[config.mk]
export PLATFORM = ihp-sg13g2
export DESIGN_NAME = uart_tx_arbiter_flat
export DESIGN_NICKNAME = d
export VERILOG_FILES = /design/src/rtl/uart_tx_arbiter_if.sv /design/src/rtl/uart_tx_arbiter.sv /design/src/flat_wrapper.sv
export SDC_FILE = /design/constraint.sdc
export NUM_CORES = 1
export LEC_CHECK = 0
export BUFFER_PORTS_ARGS = -buffer_cell sg13g2_buf_4
export CORE_MARGIN = 17
export CORE_UTILIZATION = 31
export DETAILED_ROUTE_END_ITERATION = 12
export PLACE_DENSITY = 0.61
export SLEW_MARGIN = 30
export SYNTH_ARGS = -nofsm -noshare
export SYNTH_HDL_FRONTEND = slang
export SYNTH_SLANG_ARGS = --single-unit
[constraint.sdc]
create_clock -name clk -period 1.4 [get_ports clk]
set_input_delay 0.14 -clock clk [delete_from_list [all_inputs] [get_ports clk]]
set_output_delay 0.14 -clock clk [all_outputs]
set_load 0.005 [all_outputs]
[src/rtl/uart_tx_arbiter_if.sv]
// uart_tx_arbiter_if
// Bundles the byte-stream handshakes around the shared UART transmitter.
//   req0_*      : CPU MMIO byte stream (data/valid in, ready out)
//   req1_*      : debug/status streamer byte stream (data/valid in, ready out)
//   tx_*        : byte stream into uart_transmitter (data/valid out, ready in)
//   grant       : one-hot current owner, 2'b00 when nobody owns the transmitter
//   lock_active : high while an owner holds the transmitter
// The slave modport is the arbiter's view; the master modport is the
// surrounding logic (requesters plus transmitter) that drives it.
interface uart_tx_arbiter_if;
  logic [7:0] req0_data;
  logic       req0_valid;
  logic       req0_ready;
  logic [7:0] req1_data;
  logic       req1_valid;
  logic       req1_ready;
  logic [7:0] tx_data;
  logic       tx_valid;
  logic       tx_ready;
  logic [1:0] grant;
  logic       lock_active;

  modport slave (
    input  req0_data, req0_valid, req1_data, req1_valid, tx_ready,
    output req0_ready, req1_ready, tx_data, tx_valid, grant, lock_active
  );

  modport master (
    output req0_data, req0_valid, req1_data, req1_valid, tx_ready,
    input  req0_ready, req1_ready, tx_data, tx_valid, grant, lock_active
  );
endinterface

[src/rtl/uart_tx_arbiter.sv]
// uart_tx_arbiter
// Shares one uart_transmitter between two byte-stream requesters using
// round-robin arbitration with a packet lock. Once a requester wins it keeps
// the transmitter until it sends EOL_BYTE, or until it leaves valid low for
// LOCK_TIMEOUT consecutive cycles, so lines from the two sources never
// interleave. The data path is a pure combinational pass-through of the
// owner's stream; no bytes are buffered here.
// Ports:
//   clk   : cpu_clk
//   rst_n : asynchronous active-low reset
//   bus   : uart_tx_arbiter_if.slave (requester, transmitter and status signals)
// Parameters:
//   EOL_BYTE     : byte that ends a packet and releases the lock
//   LOCK_TIMEOUT : owner-idle cycles before forced release, 0 disables it
module uart_tx_arbiter #(
  parameter logic [7:0]  EOL_BYTE     = 8'h0A,
  parameter int unsigned LOCK_TIMEOUT = 50000
) (
  input  logic               clk,
  input  logic               rst_n,
  uart_tx_arbiter_if.slave   bus
);

  // A zero timeout would give a zero-width counter, so keep at least one bit.
  localparam int CNT_W = (LOCK_TIMEOUT > 0) ? $clog2(LOCK_TIMEOUT + 1) : 1;
  localparam bit TIMEOUT_EN = (LOCK_TIMEOUT != 0);
  localparam logic [CNT_W-1:0] CNT_LAST =
    TIMEOUT_EN ? CNT_W'(LOCK_TIMEOUT - 1) : '0;
  localparam logic [CNT_W-1:0] CNT_MAX = '1;

  typedef enum logic [1:0] {
    IDLE,
    OWN0,
    OWN1
  } state_e;

  state_e           state_q;
  logic             lastWinner_q;
  logic [CNT_W-1:0] idleCnt_q;

  logic       ownValid;
  logic [7:0] ownData;
  logic       handshake;
  logic       timeoutHit;

  // The current owner's stream is selected straight through to the
  // transmitter; in IDLE nothing is offered and data is forced to zero.
  assign ownValid = (state_q == OWN0) ? bus.req0_valid :
                    (state_q == OWN1) ? bus.req1_valid : 1'b0;
  assign ownData  = (state_q == OWN0) ? bus.req0_data  :
                    (state_q == OWN1) ? bus.req1_data  : 8'h00;

  assign bus.tx_valid    = ownValid;
  assign bus.tx_data     = ownData;
  assign bus.req0_ready  = (state_q == OWN0) & bus.tx_ready;
  assign bus.req1_ready  = (state_q == OWN1) & bus.tx_ready;
  assign bus.grant       = {state_q == OWN1, state_q == OWN0};
  assign bus.lock_active = (state_q != IDLE);

  // Backpressure is not idleness: only a low owner valid can reach the
  // timeout, and a handshake always takes priority over it.
  assign handshake  = ownValid & bus.tx_ready;
  assign timeoutHit = TIMEOUT_EN & ~ownValid & (idleCnt_q == CNT_LAST);

  // Ownership FSM. lastWinner_q records who released most recently so a tie
  // in IDLE goes to the other requester; it resets to 1 so req0 wins the
  // first tie. The decision takes one cycle in IDLE and no byte moves then.
  always_ff @(posedge clk or negedge rst_n) begin
    if (!rst_n) begin
      state_q      <= IDLE;
      lastWinner_q <= 1'b1;
      idleCnt_q    <= '0;
    end else begin
      case (state_q)
        IDLE: begin
          idleCnt_q <= '0;
          if (bus.req0_valid && (!bus.req1_valid || lastWinner_q)) begin
            state_q <= OWN0;
          end else if (bus.req1_valid) begin
            state_q <= OWN1;
          end
        end
        OWN0, OWN1: begin
          if (handshake) begin
            idleCnt_q <= '0;
            if (ownData == EOL_BYTE) begin
              state_q      <= IDLE;
              lastWinner_q <= (state_q == OWN1);
            end
          end else if (ownValid) begin
            idleCnt_q <= '0;
          end else if (timeoutHit) begin
            state_q      <= IDLE;
            lastWinner_q <= (state_q == OWN1);
            idleCnt_q    <= '0;
          end else if (idleCnt_q != CNT_MAX) begin
            idleCnt_q <= idleCnt_q + CNT_W'(1);
          end
        end
        default: begin
          state_q <= IDLE;
        end
      endcase
    end
  end

endmodule
[src/flat_wrapper.sv]
// flat-port wrapper written by rule: the top's interface ports become plain ports
module uart_tx_arbiter_flat 
#(
  parameter logic [7:0]  EOL_BYTE     = 8'h0A,
  parameter int unsigned LOCK_TIMEOUT = 50000
)
  (clk, rst_n, bus_req0_data, bus_req0_valid, bus_req1_data, bus_req1_valid, bus_tx_ready, bus_req0_ready, bus_req1_ready, bus_tx_data, bus_tx_valid, bus_grant, bus_lock_active);
  uart_tx_arbiter_if bus_i ();
  input  logic clk;
  input  logic rst_n;
  input wire logic [$bits(bus_i.req0_data)-1:0] bus_req0_data;
  input wire logic [$bits(bus_i.req0_valid)-1:0] bus_req0_valid;
  input wire logic [$bits(bus_i.req1_data)-1:0] bus_req1_data;
  input wire logic [$bits(bus_i.req1_valid)-1:0] bus_req1_valid;
  input wire logic [$bits(bus_i.tx_ready)-1:0] bus_tx_ready;
  output wire logic [$bits(bus_i.req0_ready)-1:0] bus_req0_ready;
  output wire logic [$bits(bus_i.req1_ready)-1:0] bus_req1_ready;
  output wire logic [$bits(bus_i.tx_data)-1:0] bus_tx_data;
  output wire logic [$bits(bus_i.tx_valid)-1:0] bus_tx_valid;
  output wire logic [$bits(bus_i.grant)-1:0] bus_grant;
  output wire logic [$bits(bus_i.lock_active)-1:0] bus_lock_active;
  assign bus_i.req0_data = bus_req0_data;
  assign bus_i.req0_valid = bus_req0_valid;
  assign bus_i.req1_data = bus_req1_data;
  assign bus_i.req1_valid = bus_req1_valid;
  assign bus_i.tx_ready = bus_tx_ready;
  assign bus_req0_ready = bus_i.req0_ready;
  assign bus_req1_ready = bus_i.req1_ready;
  assign bus_tx_data = bus_i.tx_data;
  assign bus_tx_valid = bus_i.tx_valid;
  assign bus_grant = bus_i.grant;
  assign bus_lock_active = bus_i.lock_active;
  uart_tx_arbiter #(.EOL_BYTE(EOL_BYTE), .LOCK_TIMEOUT(LOCK_TIMEOUT)) u_core (.clk(clk), .rst_n(rst_n), .bus(bus_i));
endmodule
# Word level (Yosys, flattened, before mapping)
# Cells that the tools add are included.
dict set report classes {
  n_addsub 1
  n_eq_ne 12
  mux 20
  n_bitwise 5
  reduce_logical 11
}
# operator n
set op_table {}
lappend op_table {{$mux 16} 4}
lappend op_table {{$pmux 16 s2} 1}
lappend op_table {{$add 16x1->16 const B} 1}
lappend op_table {{$eq 16x16->1 const B} 1}
lappend op_table {{$mux 8} 2}
lappend op_table {{$ne 16x16->1 const B} 1}
lappend op_table {{$mux 2} 6}
lappend op_table {{$eq 8x4->1 const B} 1}
lappend op_table {{$reduce_and 4->1} 2}
lappend op_table {{$mux 1} 6}
lappend op_table {{$ne 3x3->1 const B} 2}
lappend op_table {{$reduce_bool 2->1} 3}
lappend op_table {{$ne 5x1->1 const B} 1}
lappend op_table {{$and 1x1->1} 4}
lappend op_table {{$ne 2x2->1 const B} 2}
lappend op_table {{$pmux 2 s2} 1}
lappend op_table {{$ne 3x1->1 const B} 1}
lappend op_table {{$ne 3x2->1 const B} 1}
lappend op_table {{$eq 2x1->1 const B} 1}
lappend op_table {{$eq 2x2->1 const B} 1}
lappend op_table {{$logic_not 2->1} 1}
lappend op_table {{$reduce_and 2->1} 1}
lappend op_table {{$reduce_or 2->1} 1}
lappend op_table {{$logic_and 1x1->1} 1}
lappend op_table {{3 further kinds} 3}
dict set report word_totals {
  regBits 19
  inputBits 21
  output_inout_bits 14
  elab_cells 52
}

# Longest topological paths before layout
# Gate-level depths: netlist of the first run.
dict set report logic_depth {
  ltp_word 9
  ltp_mapped 7
  mapped_depth_nobuf 6
}

# Worst setup path before layout of the first run
# Ideal clock, no wire load.
dict set report synth_path {
  path_kind {register -> register}
  from {register u_core.idleCnt_q[2]}
  to {register u_core.idleCnt_q[13]}
  setup_ns 0.117
  t_arrival_ns 1.238
  required_time_ns 1.283
  path_slack_ns 0.046
  stages_incl_launch_ff 8
  synth_period_minus_slack_ns 1.354
  path_cell_list {dfrbpq_1 -> nand4_1 -> nor4_2 -> and4_1 -> a21o_1 -> buf_8 -> a21o_1 -> a21o_1}
}
dict set report synth_between {
  elab_chain_len 6
}
# element line
set synth_lines {}
lappend synth_lines {{from (decl)} uart_tx_arbiter.sv:39} ;# logic [CNT_W-1:0] idleCnt_q;
lappend synth_lines {{from (signal assigned)} uart_tx_arbiter.sv:97} ;# idleCnt_q <= idleCnt_q + CNT_W'(1);
lappend synth_lines {{$add 16x1->16 or $eq 16x16->1 (tied branches)} {uart_tx_arbiter.sv:97, uart_tx_arbiter.sv:63}}
lappend synth_lines {{$mux 16 or $and 1x1->1 (tied branches)} {uart_tx_arbiter.sv:96, uart_tx_arbiter.sv:63}}
lappend synth_lines {{$mux 16} uart_tx_arbiter.sv:92} ;# end else if (timeoutHit) begin
lappend synth_lines {{$mux 16} uart_tx_arbiter.sv:90} ;# end else if (ownValid) begin
lappend synth_lines {{$mux 16} uart_tx_arbiter.sv:84} ;# if (handshake) begin
lappend synth_lines {{$pmux 16 s2} uart_tx_arbiter.sv:74} ;# case (state_q)
# Several ways; a longest one is shown, not always the timed one. The select of a mux whose other input is x is not followed.
# A chain may end at the register's enable or synchronous reset.

# Final worst setup path of the first run
dict set report layout_path {
  from {register u_core.idleCnt_q[3]}
  to {register u_core.idleCnt_q[2]}
}
dict set report layout_between {
  elab_chain_len 6
}
# element line
set layout_lines {}
lappend layout_lines {{$eq 16x16->1} uart_tx_arbiter.sv:63} ;# assign timeoutHit = TIMEOUT_EN & ~ownValid & (idleCnt_q == CNT_LAST);
lappend layout_lines {{$and 1x1->1} uart_tx_arbiter.sv:63}
lappend layout_lines {{$mux 16} uart_tx_arbiter.sv:92}
lappend layout_lines {{$mux 16} uart_tx_arbiter.sv:90}
lappend layout_lines {{$mux 16} uart_tx_arbiter.sv:84}
lappend layout_lines {{$pmux 16 s2} uart_tx_arbiter.sv:74}
# Several ways; a longest one is shown, not always the timed one.

==> flow_metrics.env, run 1 <==
export IMPL_outcome="finished clean"
export IMPL_ctsHoldBuffers=0
export IMPL_reg2reg_from="u_core.idleCnt_q[3]"
export IMPL_synth_sequential_area_ratio_pct=38.4
export IMPL_drt_total_wl_um=5130
export IMPL_startpoint="u_core.idleCnt_q[3]"
export IMPL_seq_area_um2=934
export IMPL_holdWs_ns=0.156
export IMPL_grt_pass1_vias=1449
export IMPL_fp_dieH_um=122
export IMPL_hold_class="input pin to asynchronous set/reset pin"
export IMPL_cpPeakStageDelay_ns=0.21
export IMPL_crit_chain="nand4_1, buf_4, nor4_2, and4_1, a21o_2, buf_2, o21ai_1, o21ai_1"
export IMPL_power_density_nw_per_um2=606
export IMPL_taps=0
export IMPL_worst_pin_slew_ns=0.225
export IMPL_synth_seq_cells=19
export IMPL_diodes=0
export IMPL_hold_violations=0
export IMPL_grt_pass1_wl_um=8520
export IMPL_setup_violations=0
export IMPL_cts_inserted_buffers=5
export IMPL_fillCellCount=488
export IMPL_dp_cells=221
export IMPL_overflow=0
export IMPL_drive_gt1_share_pct=22.8
export IMPL_total_power_mw=1.86
export IMPL_multi_input_area_um2=1290
export IMPL_final_cells=228
export IMPL_drt_vias_per_instance=6.00
export IMPL_firstDrtPassIters=4
export IMPL_drv_fanout=0
export IMPL_cp_max_fo=6
export IMPL_wl_per_cell_um=22.5
export IMPL_clk_root_buffer_cell="buf_4"
export IMPL_cts_sinks=19
export IMPL_grt_setup_unrepaired="no"
export IMPL_cp_top_family="simple AND/OR/NAND/NOR gates"
export IMPL_cts_tree="built"
export IMPL_maxCapViolCount=0
export IMPL_peakVddDrop_uv=4240
export IMPL_row_count=22
export IMPL_synth_nets=194
export IMPL_core_area_um2=7300
export IMPL_drt_iter0_drc=28
export IMPL_relSlewSlack_pct=91.0
export IMPL_synth_cells=173
export IMPL_fin_nets=250
export IMPL_p_leak_nw=275
export IMPL_die_x_um=122
export IMPL_cp_common_cell="o21ai_1"
export IMPL_cts_path_max_buffers=2
export IMPL_synth_distinct_cells=27
export IMPL_crit_type="flip-flop to flip-flop"
export IMPL_worstPathBufferInverterCount=2
export IMPL_clk_latency_ns=0.19
export IMPL_cts_htree_levels=2
export IMPL_die_area_um2=15000
export IMPL_place_hpwl_um=4170
export IMPL_fmax_mhz=775
export IMPL_start_util_pct=33.2
export IMPL_cp_required_ns=1.46
export IMPL_cts_clk_slew_worst_paths_ns=0.04
export IMPL_postRouteAntennaNets=0
export IMPL_wl_metal2_um=3040
export IMPL_place_congestion=0.452
export IMPL_cp_arrival_ns=1.35
export IMPL_track_usage_pct=5.00
export IMPL_vias=1367
export IMPL_metal4WireLength_um=113
export IMPL_area_growth_pct=26.6
export IMPL_fin_crit_sh_pct=92.2
export IMPL_grt_antenna_before_repair=0
export IMPL_grt_max_degree=9
export IMPL_port_buffers=34
export IMPL_final_max_slew_viol_count=0
export IMPL_drc=0
export IMPL_netlist_area_um2=2420
export IMPL_synth_warnings=1
export IMPL_wl_metal3_um=1980
export IMPL_critPathCaptureType="flip-flop"
export IMPL_num_io_pins=35
export IMPL_worst_setup_path_start_kind="flip-flop"
export IMPL_postSynthAreaPerCell_um2=14.0
export IMPL_min_period_ns=1.29
export IMPL_critPathSlowestCell="dfrbpq_2"
export IMPL_finClkSkew_ns=0.00434
## kinds of logic (layout without fill, tap and decap cells)
group | after synthesis | after routing | synth area share, %
multiplexers | 1 | 1 | 0.824
XOR/XNOR | 1 | 1 | 0.599
AND/OR/NAND/NOR | 73 | 73 | 29.1
flip-flops | 19 | 19 | 38.4
AO/OA/AOI/OAI | 54 | 54 | 22.2
buffers and inverters | 25 | 80 | 8.84
## layer usage
metal   GRT usage (%)  vias to the layer above  part of all wire, %
Metal1              -                      740                    -
Metal2           13.4                      605                   59
Metal3           7.31                       22                   39
Metal4              0                        0                  2.2
Metal5              0                        -                    0
## cells in the final DEF, fill, tap and decap left out, drive strengths merged
master	Yosys	final
nor2	13	13
dfrbpq	19	19
and2	7	7
xor2	1	1
or2	5	5
or3	1	1
nand2	14	14
nor4	3	3
nand3	5	5
nand2b	2	2
and3	1	1
a21oi	12	12
nand4	6	6
nor3	2	2
o21ai	23	23
buf	7	61
mux2	1	1
nand3b	3	3
and4	6	6
nor2b	5	5
a21o	5	5
inv	18	19
a22oi	14	14
## flip-flops by register name, summed over array words and instances (netlist names)
| register | cells |
|---|---|
| u_core.lastWinner_q | 1 |
| u_core.idleCnt_q | 16 |
| u_core.state_q | 2 |
## cells in the mapped netlist
master    number  area share [%]
a21o_1         5             2.6
a21oi_1       11             4.1
a21oi_2        1            0.60
a22oi_1       14             6.3
and2_1         7             2.6
and3_1         1            0.52
and4_1         5             3.0
and4_2         1            0.67
buf_1          3            0.90
buf_8          4             3.9
dfrbpq_1      19              38
inv_1         18             4.0
mux2_2         1            0.82
nand2_1       14             4.2
nand2b_1       2            0.75
nand3_1        5             1.9
nand3b_1       3             1.6
nand4_1        6             2.7
nor2_1        13             3.9
nor2b_1        5             1.9
nor3_1         2            0.75
nor4_1         1            0.45
nor4_2         2             1.8
o21ai_1       23             8.6
or2_1          5             1.9
or3_1          1            0.52
xor2_1         1            0.60
## through the flow
stage          setup TNS [ns]  cell area [µm²]  setup slack, ns  util [%]
2_1_floorplan               0             2420           0.0458         -
3_3_place_gp                0             2950           0.0148      40.4
3_5_place_dp          -0.0752             2950          -0.0293      40.4
4_1_cts                     0             3050           0.0370      41.7
5_1_grt                     0             3070           0.0116      42.0
6_report                    0             3070            0.110      42.0
## where the power goes
| part | switching [mW] | internal [mW] | total [mW] |
|---|---|---|---|
| sequential | 0.0318 | 0.817 | 0.849 |
| clock | 0.119 | 0.133 | 0.252 |
| combinational | 0.380 | 0.377 | 0.757 |
## path summary, 6_finish.rpt
path / endpoint / slack (ns) / cells after the start
worst max-delay path: u_core.idleCnt_q[2] / 0.11 / 8
worst min-delay path: u_core.idleCnt_q[5] / 0.16 / 1
worst max register to register: u_core.idleCnt_q[2] / 0.11 / 8
worst min register to register: u_core.idleCnt_q[3] / 0.30 / 1
max in group asynchronous: u_core.lastWinner_q / 0.95 / 2
min in group clk: u_core.state_q[1] / 0.18 / 5
## final cells by class
cell class | instances | share of cell area [%]
Inverter | 18 | 3.20
Timing Repair Buffer | 56 | 21.7
Clock inverter | 1 | 0.178
Clock buffer | 5 | 2.37
Sequential cell | 19 | 30.5
Multi-Input combinational cell | 129 | 42.1
## timing repair
action | 4_1_cts | 5_1_grt
resized for setup | 0 | 6
cloned | 0 | 0
setup buffers | 1 | 0
pin swaps | 1 | 1
endpoints found under the setup margin | 5 | 8
No activity file was read; power rests on OpenSTA's default activity.
==> inputs of run 2 (changes only) <==
- PLACE_DENSITY: 0.61 -> 0.58
==> run 2 against run 1 <==
Final cell count increased by 1.8%. Hold slack better by 0.0023 ns. Total power is essentially flat. Critical path type unchanged. Routed wire length increased by 1.9%. Largest cell class unchanged. Sequential share of layout area down 0.30 points. Register-to-register slack about the same. Clock skew is 0.0012 ns lower. Final area increased by 0.59%. Non-clock buffer count grew 4. Via count grew 2.8%.
==> flow_metrics.env, run 2 (synthesis gave the netlist of run 1 again) <==
export IMPL_largest_register_ffs=16
export IMPL_track_usage_pct=5.09
export IMPL_worst_pin_slew_ns=0.245
export IMPL_power_density_nw_per_um2=603
export IMPL_cts_tree="built"
export IMPL_hold_violations=0
export IMPL_p_leak_nw=276
export IMPL_outcome="finished clean"
export IMPL_worstReg2RegEnd="u_core.idleCnt_q[13]"
export IMPL_fmax_mhz=771
export IMPL_core_area_um2=7300
export IMPL_drv_fanout=0
export IMPL_cp_max_fo=3
export IMPL_dp_cells=226
export IMPL_cts_resized=0
export IMPL_taps=0
export IMPL_clk_root_buffer_cell="buf_4"
export IMPL_cts_path_max_buffers=2
export IMPL_drc=0
export IMPL_setup_violations=0
export IMPL_place_congestion=0.463
export IMPL_cts_htree_levels=2
export IMPL_maxCapViolCount=0
export IMPL_crit_type="flip-flop to flip-flop"
export IMPL_metal4WireLength_um=72
export IMPL_seq_area_um2=931
export IMPL_start_util_pct=33.2
export IMPL_cts_inserted_buffers=5
export IMPL_grt_max_degree=9
export IMPL_final_max_slew_viol_count=0
export IMPL_worst_slack_ns=0.104
export IMPL_postCtsSetupRepairBufs=0
export IMPL_final_common_cell="buf_4"
export IMPL_clk_latency_ns=0.18
export IMPL_hold_class="input pin to asynchronous set/reset pin"
export IMPL_wl_metal3_um=2020
export IMPL_port_buffers=34
export IMPL_firstDrtPassIters=4
export IMPL_drt_iter0_drc=43
export IMPL_total_power_mw=1.86
export IMPL_critPathCaptureType="flip-flop"
export IMPL_grt_pass1_vias=1451
export IMPL_place_area_um2=2990
export IMPL_largestRegisters="u_core.idleCnt_q (16), u_core.state_q (2), u_core.lastWinner_q (1)"
export IMPL_area_growth_pct=27.3
export IMPL_layout_common_cells="buf_4, o21ai_1, buf_1"
export IMPL_fin_nets=254
export IMPL_vias=1405
export IMPL_drive_gt1_share_pct=21.1
export IMPL_dp_slack_ns=0.0553
export IMPL_min_period_ns=1.30
export IMPL_worst_setup_path_start_kind="flip-flop"
export IMPL_fin_crit_sh_pct=92.6
export IMPL_relSlewSlack_pct=90.2
export IMPL_multi_input_area_um2=1290
export IMPL_reg2reg_from="u_core.idleCnt_q[3]"
export IMPL_fillCellCount=478
export IMPL_final_cells=232
export IMPL_die_x_um=122
export IMPL_wl_metal2_um=3140
export IMPL_grt_antenna_before_repair=0
export IMPL_wl_per_cell_um=22.5
export IMPL_reg2regPathDepth=7
export IMPL_grt_pass1_wl_um=8720
export IMPL_finalSetupTns_ns=0
export IMPL_cts_sinks=19
export IMPL_ctsHoldBuffers=0
export IMPL_postRouteAntennaNets=0
export IMPL_drt_vias_per_instance=6.06
export IMPL_place_hpwl_um=4350
export IMPL_cts_clk_slew_worst_paths_ns=0.04
export IMPL_fp_dieH_um=122
export IMPL_cp_arrival_ns=1.37
export IMPL_cp_required_ns=1.47
export IMPL_die_area_um2=15000
export IMPL_grt_setup_unrepaired="no"
export IMPL_overflow=0
export IMPL_rrSetupSlack_ns=0.10
export IMPL_final_cell_area_um2=3080
export IMPL_top_register="u_core.idleCnt_q"
export IMPL_finClkSkew_ns=0.00312
export IMPL_num_io_pins=35
export IMPL_peakVddDrop_uv=4130
export IMPL_diodes=0
export IMPL_row_count=22
export IMPL_drt_total_wl_um=5230
## run 2: cell type report
class | instances | area share, %
Clock buffer | 5 | 2.35
Clock inverter | 1 | 0.176
Multi-Input combinational cell | 129 | 41.8
Inverter | 18 | 3.18
Sequential cell | 19 | 30.2
Timing Repair Buffer | 60 | 22.3
## run 2: power by group
part / internal (mW) / switching (mW)
sequential: 0.814 / 0.0255
combinational: 0.382 / 0.388
clock: 0.133 / 0.117
## run 2: routing by layer
metal / track usage [%] / part of all wire (%) / up-vias
Metal4: 0 / 1.4 / 0
Metal3: 7.60 / 39 / 23
Metal5: 0 / 0 / -
Metal2: 13.4 / 60 / 636
Metal1: - / - / 746
## run 2: worst max-delay path by stage
| stage | from | end | slack, ns | cells after the start |
|---|---|---|---|---|
| CTS | u_core.idleCnt_q[8] | u_core.idleCnt_q[11] | 0.03 | 7 |
| global placement | u_core.idleCnt_q[8] | u_core.idleCnt_q[2] | 0.04 | 7 |
| global route | u_core.state_q[0] | u_core.lastWinner_q | 0.0004 | 7 |
| detailed placement | u_core.idleCnt_q[8] | u_core.idleCnt_q[11] | 0.06 | 7 |
| floorplan | u_core.idleCnt_q[2] | u_core.idleCnt_q[13] | 0.05 | 7 |
| finish | u_core.idleCnt_q[3] | u_core.idleCnt_q[13] | 0.10 | 7 |
## run 2: stage by stage
| step | utilization, % | hold slack (ns) |
|---|---|---|
| 3_5_place_dp | 41.0 | 0.313 |
| 5_1_grt | 42.2 | 0.154 |
| 6_report | 42.2 | 0.159 |
| 2_1_floorplan | - | 0.237 |
| 3_3_place_gp | 41.0 | 0.309 |
| 4_1_cts | 42.0 | 0.157 |
## run 2: critical path, cell delays in order (launching register included)
cell and delay [ns]:
dfrbpq_1 0.18, nand4_1 0.17, buf_1 0.12, nor2_1 0.13, and4_1 0.21, nand3_1 0.12, a21o_1 0.14, a21o_1 0.11
==> inputs of run 3 (changes only) <==
- CORE_UTILIZATION: 31 -> 49
- PLACE_DENSITY: 0.58 -> 0.83
==> run 3 against run 2 <==
Core utilization increased by 22 points. Hold slack improved by 0.0012 ns. Non-clock buffer count decreased by 3. Final area decreased by 0.65%. Register-to-register slack got worse by 0.02 ns. Clock power about the same. First-iteration DRC count increased by 84%. Final cell count decreased by 1.3%. Critical path depth increased by 1. Sequential share of layout area increased by 0.20 points. Largest power group unchanged.
==> flow_metrics.env, run 3 (synthesis gave the netlist of run 1 again) <==
export IMPL_overflow=0
export IMPL_place_congestion=0.446
export IMPL_final_max_slew_viol_count=0
export IMPL_final_core_util_pct=64.7
export IMPL_num_io_pins=35
export IMPL_layout_common_cells="buf_4, o21ai_1, buf_1"
export IMPL_final_common_cell="buf_4"
export IMPL_grt_setup_unrepaired="no"
export IMPL_crit_type="flip-flop to flip-flop"
export IMPL_row_count=18
export IMPL_holdWs_ns=0.160
export IMPL_largest_register_ffs=16
export IMPL_hold_class="input pin to asynchronous set/reset pin"
export IMPL_fp_dieH_um=104
export IMPL_worst_setup_path_start_kind="flip-flop"
export IMPL_relSlewSlack_pct=91.1
export IMPL_multi_input_area_um2=1280
export IMPL_cts_inserted_buffers=5
export IMPL_top_register="u_core.idleCnt_q"
export IMPL_critPathSlowestCell="dfrbpq_1"
export IMPL_cp_required_ns=1.45
export IMPL_cts_clk_slew_worst_paths_ns=0.04
export IMPL_critPathCaptureType="flip-flop"
export IMPL_hold_violations=0
export IMPL_fin_crit_sh_pct=94.0
export IMPL_grt_pass1_wl_um=8680
export IMPL_core_area_um2=4740
export IMPL_track_usage_pct=7.17
export IMPL_cp_max_fo=4
export IMPL_fillCellCount=241
export IMPL_clk_root_buffer_cell="buf_4"
export IMPL_postRouteAntennaNets=0
export IMPL_crit_chain="nand4_1, buf_4, nor4_2, and4_1, a21o_1, buf_1, o21ai_1, o21ai_1"
export IMPL_cp_common_cell="o21ai_1"
export IMPL_ctsHoldBuffers=0
export IMPL_cpPeakStageDelay_ns=0.22
export IMPL_diodes=0
export IMPL_min_period_ns=1.32
export IMPL_wl_metal3_um=1820
export IMPL_start_util_pct=51.1
export IMPL_die_area_um2=10900
export IMPL_drt_total_wl_um=5200
export IMPL_p_leak_nw=125
export IMPL_cts_tree="built"
export IMPL_drv_fanout=0
export IMPL_worst_pin_slew_ns=0.223
export IMPL_fin_nets=251
export IMPL_finClkSkew_ns=0.00285
export IMPL_wl_metal2_um=3200
export IMPL_setup_violations=0
export IMPL_die_x_um=104
export IMPL_port_buffers=34
export IMPL_grt_antenna_before_repair=0
export IMPL_seq_area_um2=931
export IMPL_fmax_mhz=760
export IMPL_vias=1432
export IMPL_maxCapViolCount=0
export IMPL_cts_htree_levels=2
export IMPL_metal4WireLength_um=187
export IMPL_firstDrtPassIters=4
export IMPL_grt_pass1_vias=1407
export IMPL_drt_iter0_drc=79
export IMPL_area_growth_pct=26.5
export IMPL_cts_sinks=19
export IMPL_cp_arrival_ns=1.37
export IMPL_place_area_um2=2940
export IMPL_drive_gt1_share_pct=21.0
export IMPL_cts_path_max_buffers=2
export IMPL_outcome="finished clean"
export IMPL_grt_max_degree=9
export IMPL_wl_per_cell_um=22.7
export IMPL_place_hpwl_um=4340
export IMPL_taps=0
export IMPL_power_density_nw_per_um2=607
export IMPL_largestRegisters="u_core.idleCnt_q (16), u_core.state_q (2), u_core.lastWinner_q (1)"
export IMPL_peakVddDrop_uv=6570
export IMPL_final_cell_area_um2=3060
export IMPL_drc=0
export IMPL_drt_vias_per_instance=6.25
export IMPL_clk_latency_ns=0.18
[run 3: cell count changes in the layout (fill, tap and decap cells not counted)]
cell	delta
a21o_1	+1
a21o_2	-1
buf_1	-3
buf_2	-2
buf_4	+2
nor2b_1	-1
nor2b_2	+1
nor4_1	+1
nor4_2	-1
[run 3: metal layers]
| layer | global-route usage (%) | part of all wire [%] | up-vias |
|---|---|---|---|
| Metal5 | 0 | 0 | - |
| Metal4 | 0 | 3.6 | 0 |
| Metal3 | 8.96 | 35 | 37 |
| Metal2 | 21.4 | 61 | 656 |
| Metal1 | - | - | 739 |
[run 3: worst paths after layout]
kind	startpoint	slack, ns	depth (start not counted)	end
setup / recovery	u_core.idleCnt_q[3]	0.08	8	u_core.idleCnt_q[10]
hold / removal	rst_n	0.16	1	u_core.idleCnt_q[1]
setup reg to reg	u_core.idleCnt_q[3]	0.08	8	u_core.idleCnt_q[10]
hold reg to reg	u_core.idleCnt_q[4]	0.31	2	u_core.idleCnt_q[4]
max in group asynchronous	rst_n	0.96	2	u_core.idleCnt_q[15]
min in group clk	bus_req1_valid	0.21	5	u_core.state_q[1]
[run 3: critical path, delay by kind of cell (launching register included)]
| kind | cells | cell delay [ns] |
|---|---|---|
| AOI/OAI and AO/OA | 3 | 0.27 |
| DFF | 1 | 0.22 |
| buffers and inverters | 2 | 0.23 |
| and+or+nand+nor | 3 | 0.47 |
[run 3: per-stage QoR]
stage | TNS [ns] | worst slack [ns] | power, mW | instances
4_1_cts | 0 | 0.0114 | 1.85 | 226
2_1_floorplan | 0 | 0.0458 | 1.31 | 173
3_3_place_gp | 0 | 0.0818 | 1.58 | 220
3_5_place_dp | -0.000809 | -0.000809 | 1.60 | 220
6_report | 0 | 0.0839 | 1.86 | 229
5_1_grt | 0 | 0.00300 | 1.98 | 229
[run 3: final cells by class]
class	instances	share of cell area (%)
multi-input cells	129	41.8
flip-flops and latches	19	30.4
repair buffers	57	22.1
inverters	18	3.20
clock buffers	5	2.37
clock inverters	1	0.178
[run 3: report_power, final]
group / switching, mW / internal, mW
registers: 0.0322 / 0.814
clock network: 0.114 / 0.133
logic: 0.391 / 0.375
total: 0.538 / 1.32
[run 3: repair_timing]
action,4_1_cts,5_1_grt
hold endpoints to repair,0,0
endpoints found under the setup margin,2,16
pin swaps,1,4
resized for setup,0,4
setup buffers,0,3
